[config.mk]
export PLATFORM = ihp-sg13g2
export DESIGN_NAME = fetch_queue
export DESIGN_NICKNAME = d
export VERILOG_FILES = /design/src/rtl/fetch_pkg.sv /design/src/rtl/fetch_queue_mem.sv /design/src/rtl/fetch_queue.sv
export SDC_FILE = /design/constraint.sdc
export NUM_CORES = 1
export LEC_CHECK = 0
export BUFFER_PORTS_ARGS = -buffer_cell sg13g2_buf_2
export CORE_UTILIZATION = 25
export DETAILED_ROUTE_END_ITERATION = 8
export GPL_ROUTABILITY_DRIVEN = 0
export HOLD_SLACK_MARGIN = 0.05
export PLACE_DENSITY = 0.38
export SLEW_MARGIN = 20
export SYNTH_ARGS = -nofsm -noshare
export SYNTH_HDL_FRONTEND = slang
export SYNTH_SLANG_ARGS = --single-unit
[constraint.sdc]
create_clock -name clk -period 1.3 [get_ports clk]
set_input_delay 0.065 -clock clk [delete_from_list [all_inputs] [get_ports clk]]
set_output_delay 0.065 -clock clk [all_outputs]
set_load 0.02 [all_outputs]
[src/rtl/fetch_pkg.sv]
// Shared fetch-stage types and constants, reused by the fetch queue, the decode
// stage and the pipeline registers.
package fetch_pkg;

    localparam int INSTR_W = 32;
    localparam int ADDR_W  = 32;

    localparam logic [INSTR_W-1:0] NOP_INSTR = 32'h0000_0000;

    typedef struct packed {
        logic [INSTR_W-1:0] instr;
        logic [ADDR_W-1:0]  add4;
    } fetch_pair_t;

endpackage

[src/rtl/fetch_queue_mem.sv]
// Register array for the fetch queue: DEPTH entries of {instr, add4}.
// It has one synchronous write port and one asynchronous read port. The entries are not reset.
module fetch_queue_mem
    import fetch_pkg::*;
#(
    parameter int DEPTH = 4,
    parameter int AW    = $clog2(DEPTH)
) (
    input  logic          clk,
    input  logic          we,
    input  logic [AW-1:0] waddr,
    input  fetch_pair_t   wdata,
    input  logic [AW-1:0] raddr,
    output fetch_pair_t   rdata
);

    fetch_pair_t mem [DEPTH];

    always_ff @(posedge clk) begin
        if (we) begin
            mem[waddr] <= wdata;
        end
    end

    assign rdata = mem[raddr];

endmodule

[src/rtl/fetch_queue.sv]
// Instruction FIFO between fetch and decode, with a flush on pipeline redirect.
// Optional empty-queue forwarding path, enabled by defining FETCH_QUEUE_BYPASS_EN.
module fetch_queue
    import fetch_pkg::*;
#(
    parameter int DEPTH = 4
) (
    input  logic                    clk,
    input  logic                    reset,
    input  logic                    in_valid,
    input  logic [INSTR_W-1:0]      in_instr,
    input  logic [ADDR_W-1:0]       in_add4,
    output logic                    in_ready,
    output logic                    out_valid,
    output logic [INSTR_W-1:0]      out_instr,
    output logic [ADDR_W-1:0]       out_add4,
    input  logic                    out_ready,
    input  logic                    flush,
    output logic [$clog2(DEPTH):0]  count
);

    localparam int AW = $clog2(DEPTH);
    localparam logic [AW:0]   CNT_FULL = (AW+1)'(DEPTH);
    localparam logic [AW:0]   CNT_ONE  = (AW+1)'(1);
    localparam logic [AW-1:0] PTR_ONE  = AW'(1);

    logic [AW-1:0] wp;
    logic [AW-1:0] rp;
    logic [AW:0]   cnt;
    fetch_pair_t   head;
    fetch_pair_t   in_pair;
    logic          bypass;
    logic          push;
    logic          write;
    logic          pop;
    logic          pop_q;

    assign in_pair = {in_instr, in_add4};

`ifdef FETCH_QUEUE_BYPASS_EN
    assign bypass = (cnt == '0) && in_valid && !flush;
`else
    assign bypass = 1'b0;
`endif

    // in_ready depends on stored state only, so fetch never sees a path from decode's stall.
    assign in_ready  = (cnt != CNT_FULL);
    assign out_valid = !flush && ((cnt != '0) || bypass);
    assign push      = in_valid && in_ready;
    assign pop       = out_valid && out_ready;
    assign write     = push && !(bypass && out_ready);
    assign pop_q     = pop && !bypass;

    assign out_instr = !out_valid ? NOP_INSTR : (bypass ? in_instr : head.instr);
    assign out_add4  = !out_valid ? '0        : (bypass ? in_add4  : head.add4);
    assign count     = cnt;

    fetch_queue_mem #(
        .DEPTH (DEPTH),
        .AW    (AW)
    ) u_mem (
        .clk   (clk),
        .we    (write),
        .waddr (wp),
        .wdata (in_pair),
        .raddr (rp),
        .rdata (head)
    );

    // A flush drops everything behind wp, but it keeps a same-cycle push: that push is the delay slot.
    always_ff @(posedge clk) begin
        if (reset) begin
            wp  <= '0;
            rp  <= '0;
            cnt <= '0;
        end else begin
            if (write) begin
                wp <= wp + PTR_ONE;
            end
            if (flush) begin
                rp  <= wp;
                cnt <= write ? CNT_ONE : '0;
            end else begin
                if (pop_q) begin
                    rp <= rp + PTR_ONE;
                end
                case ({write, pop_q})
                    2'b10:   cnt <= cnt + CNT_ONE;
                    2'b01:   cnt <= cnt - CNT_ONE;
                    default: cnt <= cnt;
                endcase
            end
        end
    end

endmodule

; Yosys cells after proc, flatten, opt, wreduce, memory -nomap -nowiden
; Memories as Yosys holds them, arrays and structs flattened. A register that Yosys moved wholly into a read port is not among the register bits.
; Cells that the tools add are included.
[classes]
n_div = 0
n_mux = 11
add_sub_neg = 4
shift = 0
bitwise_logic = 0
magnitude_cmp = 0
multipliers = 0
eq_ne = 3
n_reduce_logical = 7
[op_table]
columns = operator, n
row1 = 32-bit 2-to-1 mux, 2
row2 = 2-bit 2-to-1 mux, 4
row3 = 3-bit case mux with 2 select lines, 1
row4 = 3-bit nonzero test, 2
row5 = "2-bit by 1-bit adder with 2-bit output, second input constant", 2
row6 = "3-bit by 1-bit adder with 3-bit output, second input constant", 1
row7 = 1-bit logical AND, 3
row8 = 1-bit 2-to-1 mux, 3
row9 = 3-bit 2-to-1 mux, 1
row10 = "3-bit != test, second input constant", 1
row11 = "3-bit by 1-bit subtractor with 3-bit output, second input constant", 1
row12 = "2-bit by 1-bit equality test with 1-bit output, second input constant", 1
row13 = "2-bit equality test, second input constant", 1
row14 = 2-bit nonzero test, 1
row15 = 1-bit zero test, 1
[word_totals]
ram_bits = 256
latchBits = 0
output_inout_bits = 69
regBits = 7
word_cells = 29
in_bits = 69
romBits = 0
mem_count = 1
[memory_table]
columns = memory, depth, width, rd, rd_clocked_by_memory_dff, wr, line_no
row1 = u_mem.mem, 4, 64, 1, 1, 1, fetch_queue_mem.sv:17  ; fetch_pair_t mem [DEPTH];

; Logic depth before layout (Yosys ltp)
; Gate-level depths: netlist of run 1.
[depth]
word_depth = 7
ltp_mapped = 8
depth_no_buf = 4

; By module
; A second synthesis of run 1 with hierarchy kept.
[unflattened]
cells_unflattened = 749
hier_area_um2 = 22533.0
[modules_own_cells]
columns = module, area_per_inst_um2, cells_per_inst, instances, seq_area_each_um2
row1 = fetch_queue_mem, 20989.0, 625, 1, 12541.1
row2 = fetch_queue, 1544.1, 124, 1, 342.9

; Worst setup path before layout of run 1
; No wires, ideal clock.
[synth_timing]
path_kind = flip-flop to flip-flop
startpoint = reg cnt[0] (netlist: count[0])
endpoint = mem u_mem.mem[2][10] (netlist bit)
setup_slack_ns = 0.115
n_path_buf = 4
stages_incl_launch_ff = 9
period_less_slack_ns = 1.185
t_required_ns = 1.178
arrival_time_ns = 1.064
setup_time_ns = 0.122
path_cell_list = dfrbpq_1 buf_16 nand2b_1 o21ai_1 buf_4 nor3_2 buf_16 buf_16 mux2_1
[synth_between]
elab_chain_len = 4
[synth_rtl]
columns = element, line_no
row1 = "start, declared", fetch_queue.sv:29  ; logic [AW:0] cnt;
row2 = "start signal, assigned", fetch_queue.sv:82  ; cnt <= write ? CNT_ONE : '0;
row3 = "start signal, assigned", fetch_queue.sv:88  ; 2'b10: cnt <= cnt + CNT_ONE;
row4 = "start signal, assigned", fetch_queue.sv:89  ; 2'b01: cnt <= cnt - CNT_ONE;
row5 = 3-bit != test, fetch_queue.sv:47  ; assign in_ready = (cnt != CNT_FULL);
row6 = 1-bit logical AND, fetch_queue.sv:49  ; assign push = in_valid && in_ready;
row7 = 1-bit 2-to-1 mux, fetch_queue_mem.sv:20  ; if (we) begin
row8 = 1-bit 2-to-1 mux (implied by the code), fetch_queue_mem.sv:21  ; mem[waddr] <= wdata;
row9 = "end, declared", fetch_queue_mem.sv:17
; Every way passes these cells.

; Worst setup path after layout of run 1
[layout_timing]
startpoint = reg cnt[0] (netlist: count[0])
endpoint = out out_instr[5]
[layout_between]
elab_chain_len = 3
[layout_rtl]
columns = element, line_no
row1 = 3-bit nonzero test, fetch_queue.sv:48  ; assign out_valid = !flush && ((cnt != '0) || bypass);
row2 = 1-bit logical AND, fetch_queue.sv:48
row3 = 32-bit 2-to-1 mux, fetch_queue.sv:54  ; assign out_instr = !out_valid ? NOP_INSTR : (bypass ? in_instr : head.instr);
row4 = "end, declared", fetch_queue.sv:15  ; output logic [INSTR_W-1:0] out_instr,
; Every way passes these cells.

==> impl_results.md, run 1 <==
* Status: finished clean
* Yosys warns at 1
* Root Driver: buf_16
* Worst endpoint data arrival time at 1.20 ns
* Hold Crit Class: in2reg
* Final HPWL DP at ~32,000 µm
* Reg2reg start: count[0]
* XOR/XNOR Fraction of Synth Area at 0.00127
* Max-Cap Viols at 0
* Full die area at roughly 110,000 µm²
* Syn avg cell area at around 30 µm²
* Synth-to-Final Area Change at 31.5%
* Area share of the leading cell type in the synthesized netlist at 0.568
* Via Count at just over 7,000
* Ant diodes at 0
* Wire per inst at approximately 33 µm
* RR Endpoint: u_mem.mem[3][51]
* Final core occ at 0.333
* Row cnt at 79
* Final setup violation count at 0
* Vias/cell at between 5 and 6
* DRT Wirelength at 43,800 µm
* Worst Setup End Kind: primary output
* Area contributors post-synth: dfrbpq_1, mux2_1, mux4_1
* Fin. max-slew vios at 0
* Seq/Total Area, Yosys at 0.568
* Initial antenna violation count at 0
* CORE AREA at approximately 90,000 µm²
* Critical path launch point type: flip-flop
* Critical path class: reg2out
* Clock sink count at roughly 270
* Fin area at 30,100 µm²
* Cell Area, Synth at ~23,000 µm²
* Internal reg-to-reg setup slack at 0.09 ns
* Placed cell area at roughly 25,000 µm²
* Initial Util at 0.254
* Fin crit share at 0.973
* TritonCTS clock tree: built
* Cells after synthesis at between 700 and 800
* Overall Global Routing Usage at 0.0508
* Final #Nets at 1,388
* Port Buffers at between 100 and 150
* DRT iter0 DRCs at between 150 and 200
* Critical path fanouts, max at 6
* F_max at ~790 MHz
* Power Dens Cells at between 800 and 900 nW/µm²
* Share of cells above drive strength 1 at 0.216
* ANT nets after route at 0
* Worst R2R Path Depth at 6
* Tmin final at 1.26 ns
* Well-Tap Cells at 0
* Multiplexer share of the synthesized area at 0.311
* Die X at around 340 µm
* Maximum vdd ir drop at 8.39 mV
* Worst Tran Pin Value at roughly 0.29 ns
* Worst skew pair latency at between 0.2 and 0.3 ns
* Critical Path RT at approximately 1.2 ns
* First-pass GRT wire length at around 64,000 µm
* Compound-cell area share of the yosys netlist at 0.00643
* Total grt overflow at 0
* Max-slew headroom at 0.883
* Die Ht at approximately 340 µm
* RSZ-0062 raised after global routing: yes
* H-tree depth at 3
* Skew final at roughly 0.0064 ns
* Max-fanout violation count at 0
* # DRC at 0
* Area leader, netlist: dfrbpq_1
* Vias in the first global route at roughly 8,200
* Pre-CTS setup slack at between 0.03 and 0.04 ns
* Io pins at about 140
* Clock Path Buffers at 3
* Largest net degree at the start of global routing at 9
* Setup WS post-layout at roughly 0.035 ns
* Hold_sp: flush
* Hold path cells at 3
* Final Hold Violating Endpoints at 0
* P_leak at roughly 4000 nW
* Largest family of logic cells by synthesized area: multiplexers
* Distinct cells, synth at 33
* Post-synthesis register bit count at 265
* Reg clk slew, reported paths at roughly 0.020 ns
* Fraction of the mapped netlist area in simple logic gates at 0.0389
* CTS buffer count at 43
* Drt pass-1 iters at 4
[placed cells by master (no fill, tap or decap), types with 2 or more instances in the layout]
cell | Yosys | layout
nand3b_1 | 2 | 2
mux4_1 | 64 | 64
buf_4 | 9 | 18
tiehi | 1 | 265
o21ai_1 | 4 | 4
nor2b_1 | 4 | 4
a21o_1 | 2 | 2
buf_8 | 1 | 74
buf_16 | 30 | 57
nor3_2 | 2 | 2
dfrbpq_1 | 265 | 263
mux2_1 | 257 | 257
dlygate4sd3_1 | 0 | 66
and2_2 | 0 | 10
nor3_1 | 2 | 2
inv_1 | 3 | 4
buf_1 | 10 | 26
nor2_1 | 3 | 3
and2_1 | 67 | 57
inv_2 | 2 | 2
nand2b_1 | 6 | 6
a21oi_1 | 5 | 5
nor2b_2 | 2 | 2
dfrbpq_2 | 0 | 2
buf_2 | 8 | 116
a221oi_1 | 2 | 2
[layout make-up]
class                           count  area, µm²
Fill cell                        5614      60100
Clock inverter                      1       5.44
Tie cell                          265       1920
Inverter                            5       30.8
Multi-Input combinational cell    432       8200
Clock buffer                       50       2270
Sequential cell                   265      13000
Timing Repair Buffer              307       4640
[where the power goes]
| part | switching [mW] | internal, mW | total, mW |
|---|---|---|---|
| combinational | 1.01 | 2.25 | 3.26 |
| clock | 2.68 | 5.59 | 8.27 |
| sequential | 0.769 | 14.2 | 14.9 |
[worst max-delay path by stage]
| stage | startpoint | endpoint | slack, ns | cells past startpoint |
|---|---|---|---|---|
| 2_1_floorplan | count[0] | u_mem.mem[2][10] | 0.11 | 8 |
| 3_3_place_gp | count[0] | u_mem.mem[3][9] | 0.02 | 6 |
| 3_5_place_dp | count[1] | u_mem.mem[3][61] | 0.03 | 5 |
| 4_1_cts | count[0] | out_instr[18] | -0.08 | 7 |
| 5_1_grt | count[0] | out_instr[22] | -0.11 | 7 |
| 6_report | count[0] | out_instr[5] | 0.04 | 7 |
[per-layer routing]
metal,wire [µm],global-route usage,vias up
Metal4,67,0,0
Metal3,21100,0.0925,11
Metal2,22600,0.112,3101
Metal1,-,-,3933
Metal5,0,0,-
[flip-flops by register name, summed over array words and instances, names as in the netlist, named ones only]
register	cells
count	3
rp	2
u_mem.mem	256
wp	2
[repair_timing]
item / 4_1_cts / 5_1_grt
hold buffers: 66 / 0
setup buffers: 5 / 9
pin swaps: 2 / 5
hold endpoints to repair: 265 / 0
gates resized for setup: 81 / 47
setup endpoints to repair: 65 / 156
[worst max-delay path: stages, from the launching register on]
cell	delay, ns
dfrbpq_1	0.17
buf_2	0.07
or3_2	0.16
and2_2	0.15
buf_8	0.12
buf_1	0.07
and2_2	0.10
buf_8	0.08
[synthesized netlist by cell type]
library cell / instances
dfrbpq_1: 265
mux2_1: 257
and2_1: 67
mux4_1: 64
buf_16: 30
buf_1: 10
buf_4: 9
buf_2: 8
nand2b_1: 6
a21oi_1: 5
nor2b_1: 4
o21ai_1: 4
inv_1: 3
nor2_1: 3
a21o_1: 2
a221oi_1: 2
inv_2: 2
nand3b_1: 2
nor2b_2: 2
nor3_1: 2
nor3_2: 2
a22oi_1: 1
buf_8: 1
mux2_2: 1
nand2_1: 1
nand2b_2: 1
nand3_1: 1
nand4_1: 1
nor4_1: 1
or3_2: 1
tiehi: 1
xnor2_1: 1
xor2_1: 1
[stage by stage]
| stage | hold slack [ns] | cells | power [mW] | TNS, ns |
|---|---|---|---|---|
| after floorplan | 0.194 | 1025 | 17.2 | 0 |
| after global placement | 0.255 | 1195 | 18.0 | 0 |
| after detailed placement | 0.263 | 1195 | 18.0 | 0 |
| after CTS | 0.0623 | 1317 | 26.7 | -3.38 |
| after global routing | 0.0720 | 1325 | 27.5 | -5.56 |
| final | 0.100 | 1325 | 26.5 | 0 |
[kinds of logic (layout without fill, tap and decap cells)]
group | after synthesis | count (layout)
XOR/XNOR | 2 | 2
AO/OA/AOI/OAI | 14 | 14
buffers and inverters | 63 | 363
flip-flops | 265 | 265
other | 1 | 265
AND/OR/NAND/NOR | 94 | 94
multiplexers | 322 | 322
(Power assumes the default switching activity.)
==> run 2: changes to the inputs <==
--- a/config.mk
+++ b/config.mk
@@ -5,12 +5,14 @@
 export SDC_FILE = /design/constraint.sdc
 export NUM_CORES = 1
 export LEC_CHECK = 0
-export BUFFER_PORTS_ARGS = -buffer_cell sg13g2_buf_2
+export CORE_MARGIN = 20
 export CORE_UTILIZATION = 25
 export DETAILED_ROUTE_END_ITERATION = 8
+export DONT_BUFFER_PORTS = 1
 export GPL_ROUTABILITY_DRIVEN = 0
 export HOLD_SLACK_MARGIN = 0.05
-export PLACE_DENSITY = 0.38
+export PLACE_DENSITY = 0.36
+export REMOVE_ABC_BUFFERS = 1
 export SLEW_MARGIN = 20
 export SYNTH_ARGS = -nofsm -noshare
 export SYNTH_HDL_FRONTEND = slang
==> run 2 against run 1 <==
Effect of this change:
- via count fell by 5.0%
- routed wire length grew 0.60%
- critical path depth is 1 lower
- critical endpoint is now rp[0]
==> impl_results.md, run 2 (synthesized netlist as in run 1, its figures left out) <==
* Status: finished clean
* Placed Instances at between 1,000 and 1,500
* Setup WS post-layout at roughly 0.097 ns
* P_leak at ~4100 nW
* Share of cells above drive strength 1 at 0.163
* Clock Path Buffers at 3
* Full die area at about 120,000 µm²
* Worst Setup End Kind: flip-flop
* Die Ht at 342 µm
* Fin crit share at 0.925
* CTS buffer count at 43
* Max-slew headroom at 0.908
* Wire per inst at about 37 µm
* Worst skew pair latency at 0.27 ns
* Maximum vdd ir drop at between 10 and 15 mV
* TritonCTS clock tree: built
* Via Count at around 6,700
* Most frequent cells in the layout: tiehi, dfrbpq_1, mux2_1, dlygate4sd3_1, mux4_1
* Crit path max-delay cell type: dlygate4sd3_1
* Top reg by flops: u_mem.mem
* Port Buffers at 0
* H-tree depth at 3
* Die X at about 340 µm
* Crit path cell chain: or3_2, buf_1, nand3_1, a21oi_1, dlygate4sd3_1, nor3_2
* Well-Tap Cells at 0
* Critical path fanouts, max at 2
* Worst Tran Pin Value at between 0.2 and 0.25 ns
* Worst endpoint data arrival time at 1.34 ns
* Vias in the first global route at between 7,000 and 8,000
* ANT nets after route at 0
* Largest net degree at the start of global routing at 11
* Tmin final at 1.20 ns
* Skew final at around 0.0048 ns
* Clock sink count at approximately 270
* RSZ-0062 raised after global routing: yes
* Max-Cap Viols at 0
* Initial Util at 0.254
* Hold Crit Class: in2reg
* Max FFs per register at about 260
* Ant diodes at 0
* Critical path class: reg2reg
* Fin area at roughly 28,000 µm²
* Synth-to-Final Area Change at 23.8%
* Total grt overflow at 0
* Initial antenna violation count at 0
* Final HPWL DP at around 32,000 µm
* Final Hold Violating Endpoints at 0
* Pre-CTS setup slack at ~0.076 ns
* Vias/cell at between 5 and 6
* Reg clk slew, reported paths at roughly 0.030 ns
* Io pins at roughly 140
* Final #Nets at about 1,300
* # DRC at 0
* Drt pass-1 iters at 4
* Internal reg-to-reg setup slack at about 0.097 ns
* Placed cell area at roughly 24,000 µm²
* Worst path bufs/invs at 2
* First-pass GRT wire length at approximately 64,000 µm
* DRT iter0 DRCs at about 190
* DRT Wirelength at roughly 44,000 µm
* Root Driver: buf_16
* Critical Path RT at about 1.4 ns
* Fin Setup TNS at 0 ns
* Overall Global Routing Usage at 0.0496
* CORE AREA at 90,200 µm²
* F_max at 831 MHz
* Most common cell after layout, fill and taps aside: tiehi
* Fin. max-slew vios at 0
* Critical path's largest stage delay at slightly below 0.4 ns
* Family with the most delay on the worst path: buffers and inverters
* Pwr Total at 26.3 mW
* Critical path launch point type: flip-flop
* Final setup violation count at 0
* Row cnt at 79
* Post-route insts no fill at ~1,200
* Power Dens Cells at 930 nW/µm²
* Max-fanout violation count at 0
==> run 2: cell count changes in the layout (fill, tap and decap cells not counted), sizes merged <==
cell         before  now
dlygate4sd2       0    1
dlygate4sd3      66   69
buf             291  155
==> run 2: worst paths after layout <==
path / end / cells after the start / from
max reg2reg: rp[0] / 6 / count[1]
max: rp[0] / 6 / count[1]
min reg2reg: u_mem.mem[0][19] / 1 / u_mem.mem[0][19]
min: wp[1] / 4 / in_valid
==> run 2: what timing repair did <==
action                                 4_1_cts  5_1_grt
endpoints found under the hold margin      265        0
gates resized for setup                     69       49
pin swaps                                    6        3
setup endpoints to repair                   63       75
setup buffers                                4        2
hold buffers                                70        0
==> run 2: final cells by class <==
| class | count | area (µm²) |
|---|---|---|
| clock buffers | 50 | 2270 |
| clock inverters | 1 | 5.44 |
| fillers | 5675 | 61900 |
| inverters | 5 | 30.8 |
| multi-input cells | 432 | 8290 |
| flip-flops and latches | 265 | 13000 |
| tie cells | 265 | 1920 |
| repair buffers | 175 | 2800 |
==> run 2: tightest hold or removal path: stages <==
cell	delay, ns
o21ai_1	0.04
buf_4	0.11
nand2b_1	0.07
a21oi_1	0.05
==> run 2: power breakdown <==
group          switching, mW  internal (mW)
Clock                   2.74           5.59
Sequential             0.792           14.2
Combinational          0.976           2.07
==> run 2: metal layers <==
layer / wire length (µm) / global-route usage / vias up
Metal4: 11 / 0 / 0
Metal2: 22200 / 0.109 / 3021
Metal5: 0 / 0 / -
Metal1: - / - / 3672
Metal3: 21900 / 0.0912 / 2
==> run 2: metrics by stage <==
step | utilization | hold slack [ns]
6_report | 0.314 | 0.106
5_1_grt | 0.314 | 0.0615
4_1_cts | 0.311 | 0.0575
3_5_place_dp | 0.269 | 0.128
3_3_place_gp | 0.269 | 0.127
2_1_floorplan | - | 0.118
==> run 3: changes to the inputs <==
==> constraint.sdc (replaced) <==
create_clock -name clk -period 1.4 [get_ports clk]
set_input_delay 0.07 -clock clk [delete_from_list [all_inputs] [get_ports clk]]
set_output_delay 0.07 -clock clk [all_outputs]
set_load 0.02 [all_outputs]
==> run 3 against run 2 <==
Effect of this change:
- critical path depth rose by 1
- worst hold slack better by 0.018 ns
- sequential share of layout area up 1.1 points
- critical endpoint is now out_instr[8]
==> impl_results.md, run 3 (synthesized netlist as in run 1, its figures left out) <==
* Status: finished clean
* Total grt overflow at 0
* Critical path's largest stage delay at 0.40 ns
* Fin. max-slew vios at 0
* Max-Cap Viols at 0
* Overall Global Routing Usage at 0.0495
* Root Driver: buf_16
* Crit path max-delay cell type: dlygate4sd3_1
* Placed Instances at ~1,100
* H-tree depth at 3
* Initial antenna violation count at 0
* Worst Setup End Kind: primary output
* Post-CTS setup buffers at 0
* Vias in the first global route at 7,876
* DRT Wirelength at between 40,000 and 50,000 µm
* Critical path launch point type: input pin
* Wire per inst at 37.0 µm
* CTS buffer count at 43
* Max-fanout violation count at 0
* Setup WS post-layout at about 0.10 ns
* Tmin final at approximately 1.3 ns
* Final HPWL DP at approximately 32,000 µm
* P_leak at 4110 nW
* ANT nets after route at 0
* Final core occ at 0.307
* Pre-CTS setup slack at 0.112 ns
* Die X at 342 µm
* Most common cell after layout, fill and taps aside: tiehi
* Worst Tran Pin Value at 0.259 ns
* Reg clk slew, reported paths at around 0.020 ns
* Critical path fanouts, max at 8
* # DRC at 0
* Maximum vdd ir drop at 9.22 mV
* Critical path class: in2out
* F_max at between 700 and 800 MHz
* Io pins at around 140
* Fin crit share at 0.928
* Clock sink count at ~270
* Row cnt at a little under 80
* Most frequent cells in the layout: tiehi, dfrbpq_1, mux2_1, dlygate4sd3_1, mux4_1
* Die Ht at between 300 and 400 µm
* Worst R2R Path Depth at 5
* Max-slew headroom at 0.897
* Power Dens Cells at 880 nW/µm²
* Initial Util at 0.254
* Final #Nets at roughly 1,200
* Hold_ws at ~0.12 ns
* DRT iter0 DRCs at ~180
* Port Buffers at 0
* Largest net degree at the start of global routing at 10
* Full die area at between 100,000 and 150,000 µm²
* WL Metal2 at around 22,000 µm
* Worst path bufs/invs at 5
* Top reg by flops: u_mem.mem
* TritonCTS clock tree: built
* Family with the most delay on the worst path: buffers and inverters
* Well-Tap Cells at 0
* Worst skew pair latency at 0.27 ns
* Ant diodes at 0
* Critical Path RT at about 1.3 ns
* Drt pass-1 iters at 4
* First-pass GRT wire length at around 64,000 µm
* Skew final at 0.00454 ns
* WL Metal4 at between 20 and 25 µm
* CP Depth at 7
* Via Count at roughly 6,700
* Cell mode on critical path: buf_4
* Synth-to-Final Area Change at 20.9%
* Crit path cell chain: dlygate4sd3_1, buf_4, inv_1, and2_2, buf_4, buf_4, and2_2
* Post-route insts no fill at about 1,200
* Metal3 wire length at 21,800 µm
* Vias/cell at about 5.7
* Worst endpoint data arrival time at between 1 and 1.5 ns
* CORE AREA at 90,200 µm²
* Pwr Total at roughly 24 mW
* Clock Path Buffers at 3
* Share of cells above drive strength 1 at 0.123
* Hold Crit Class: in2reg
* Final Hold Violating Endpoints at 0
* Max FFs per register at between 200 and 300
* Final setup violation count at 0
* Hold path cells at 4
[run 3: through the flow]
stage                     setup TNS [ns]  area, µm²
after floorplan                  -425.03      23100
after global placement                 0      24100
after detailed placement               0      24100
after CTS                              0      27500
after global routing          -0.0000484      27700
final                                  0      27700
[run 3: power breakdown]
part	switching, mW	internal, mW
Combinational	0.875	1.84
Sequential	0.722	13.1
Clock	2.55	5.19
Total	4.15	20.2
[run 3: final cells by class]
cell class	count	area [µm²]
flip-flops and latches	265	13000
inverters	5	30.8
multi-input cells	432	8220
tie cells	265	1920
repair buffers	165	2220
fillers	5729	62500
clock buffers	50	2270
clock inverters	1	5.44
[run 3: worst reg2reg max path, stage delays in order, from the launching register on]
cell           delay, ns
dfrbpq_1            0.20
buf_1               0.22
mux2_2              0.17
nor2b_1             0.03
nor4_1              0.12
dlygate4sd3_1       0.40
[run 3: worst paths after layout]
path                          from                to  slack [ns]
hold / removal            in_valid          count[0]        0.12
setup reg to reg          count[0]          count[1]        0.13
hold reg to reg   u_mem.mem[0][23]  u_mem.mem[0][23]        0.31
setup / recovery             flush      out_instr[8]        0.10
[run 3: routing by layer]
metal   global-route usage  share of wire
Metal2               0.109           0.50
Metal3              0.0909           0.50
Metal4                   0        0.00055
Metal5                   0              0
[run 3: what timing repair did]
action,4_1_cts,5_1_grt
resized for setup,21,28
hold endpoints to repair,265,0
hold buffers,70,0
endpoints found under the setup margin,38,59
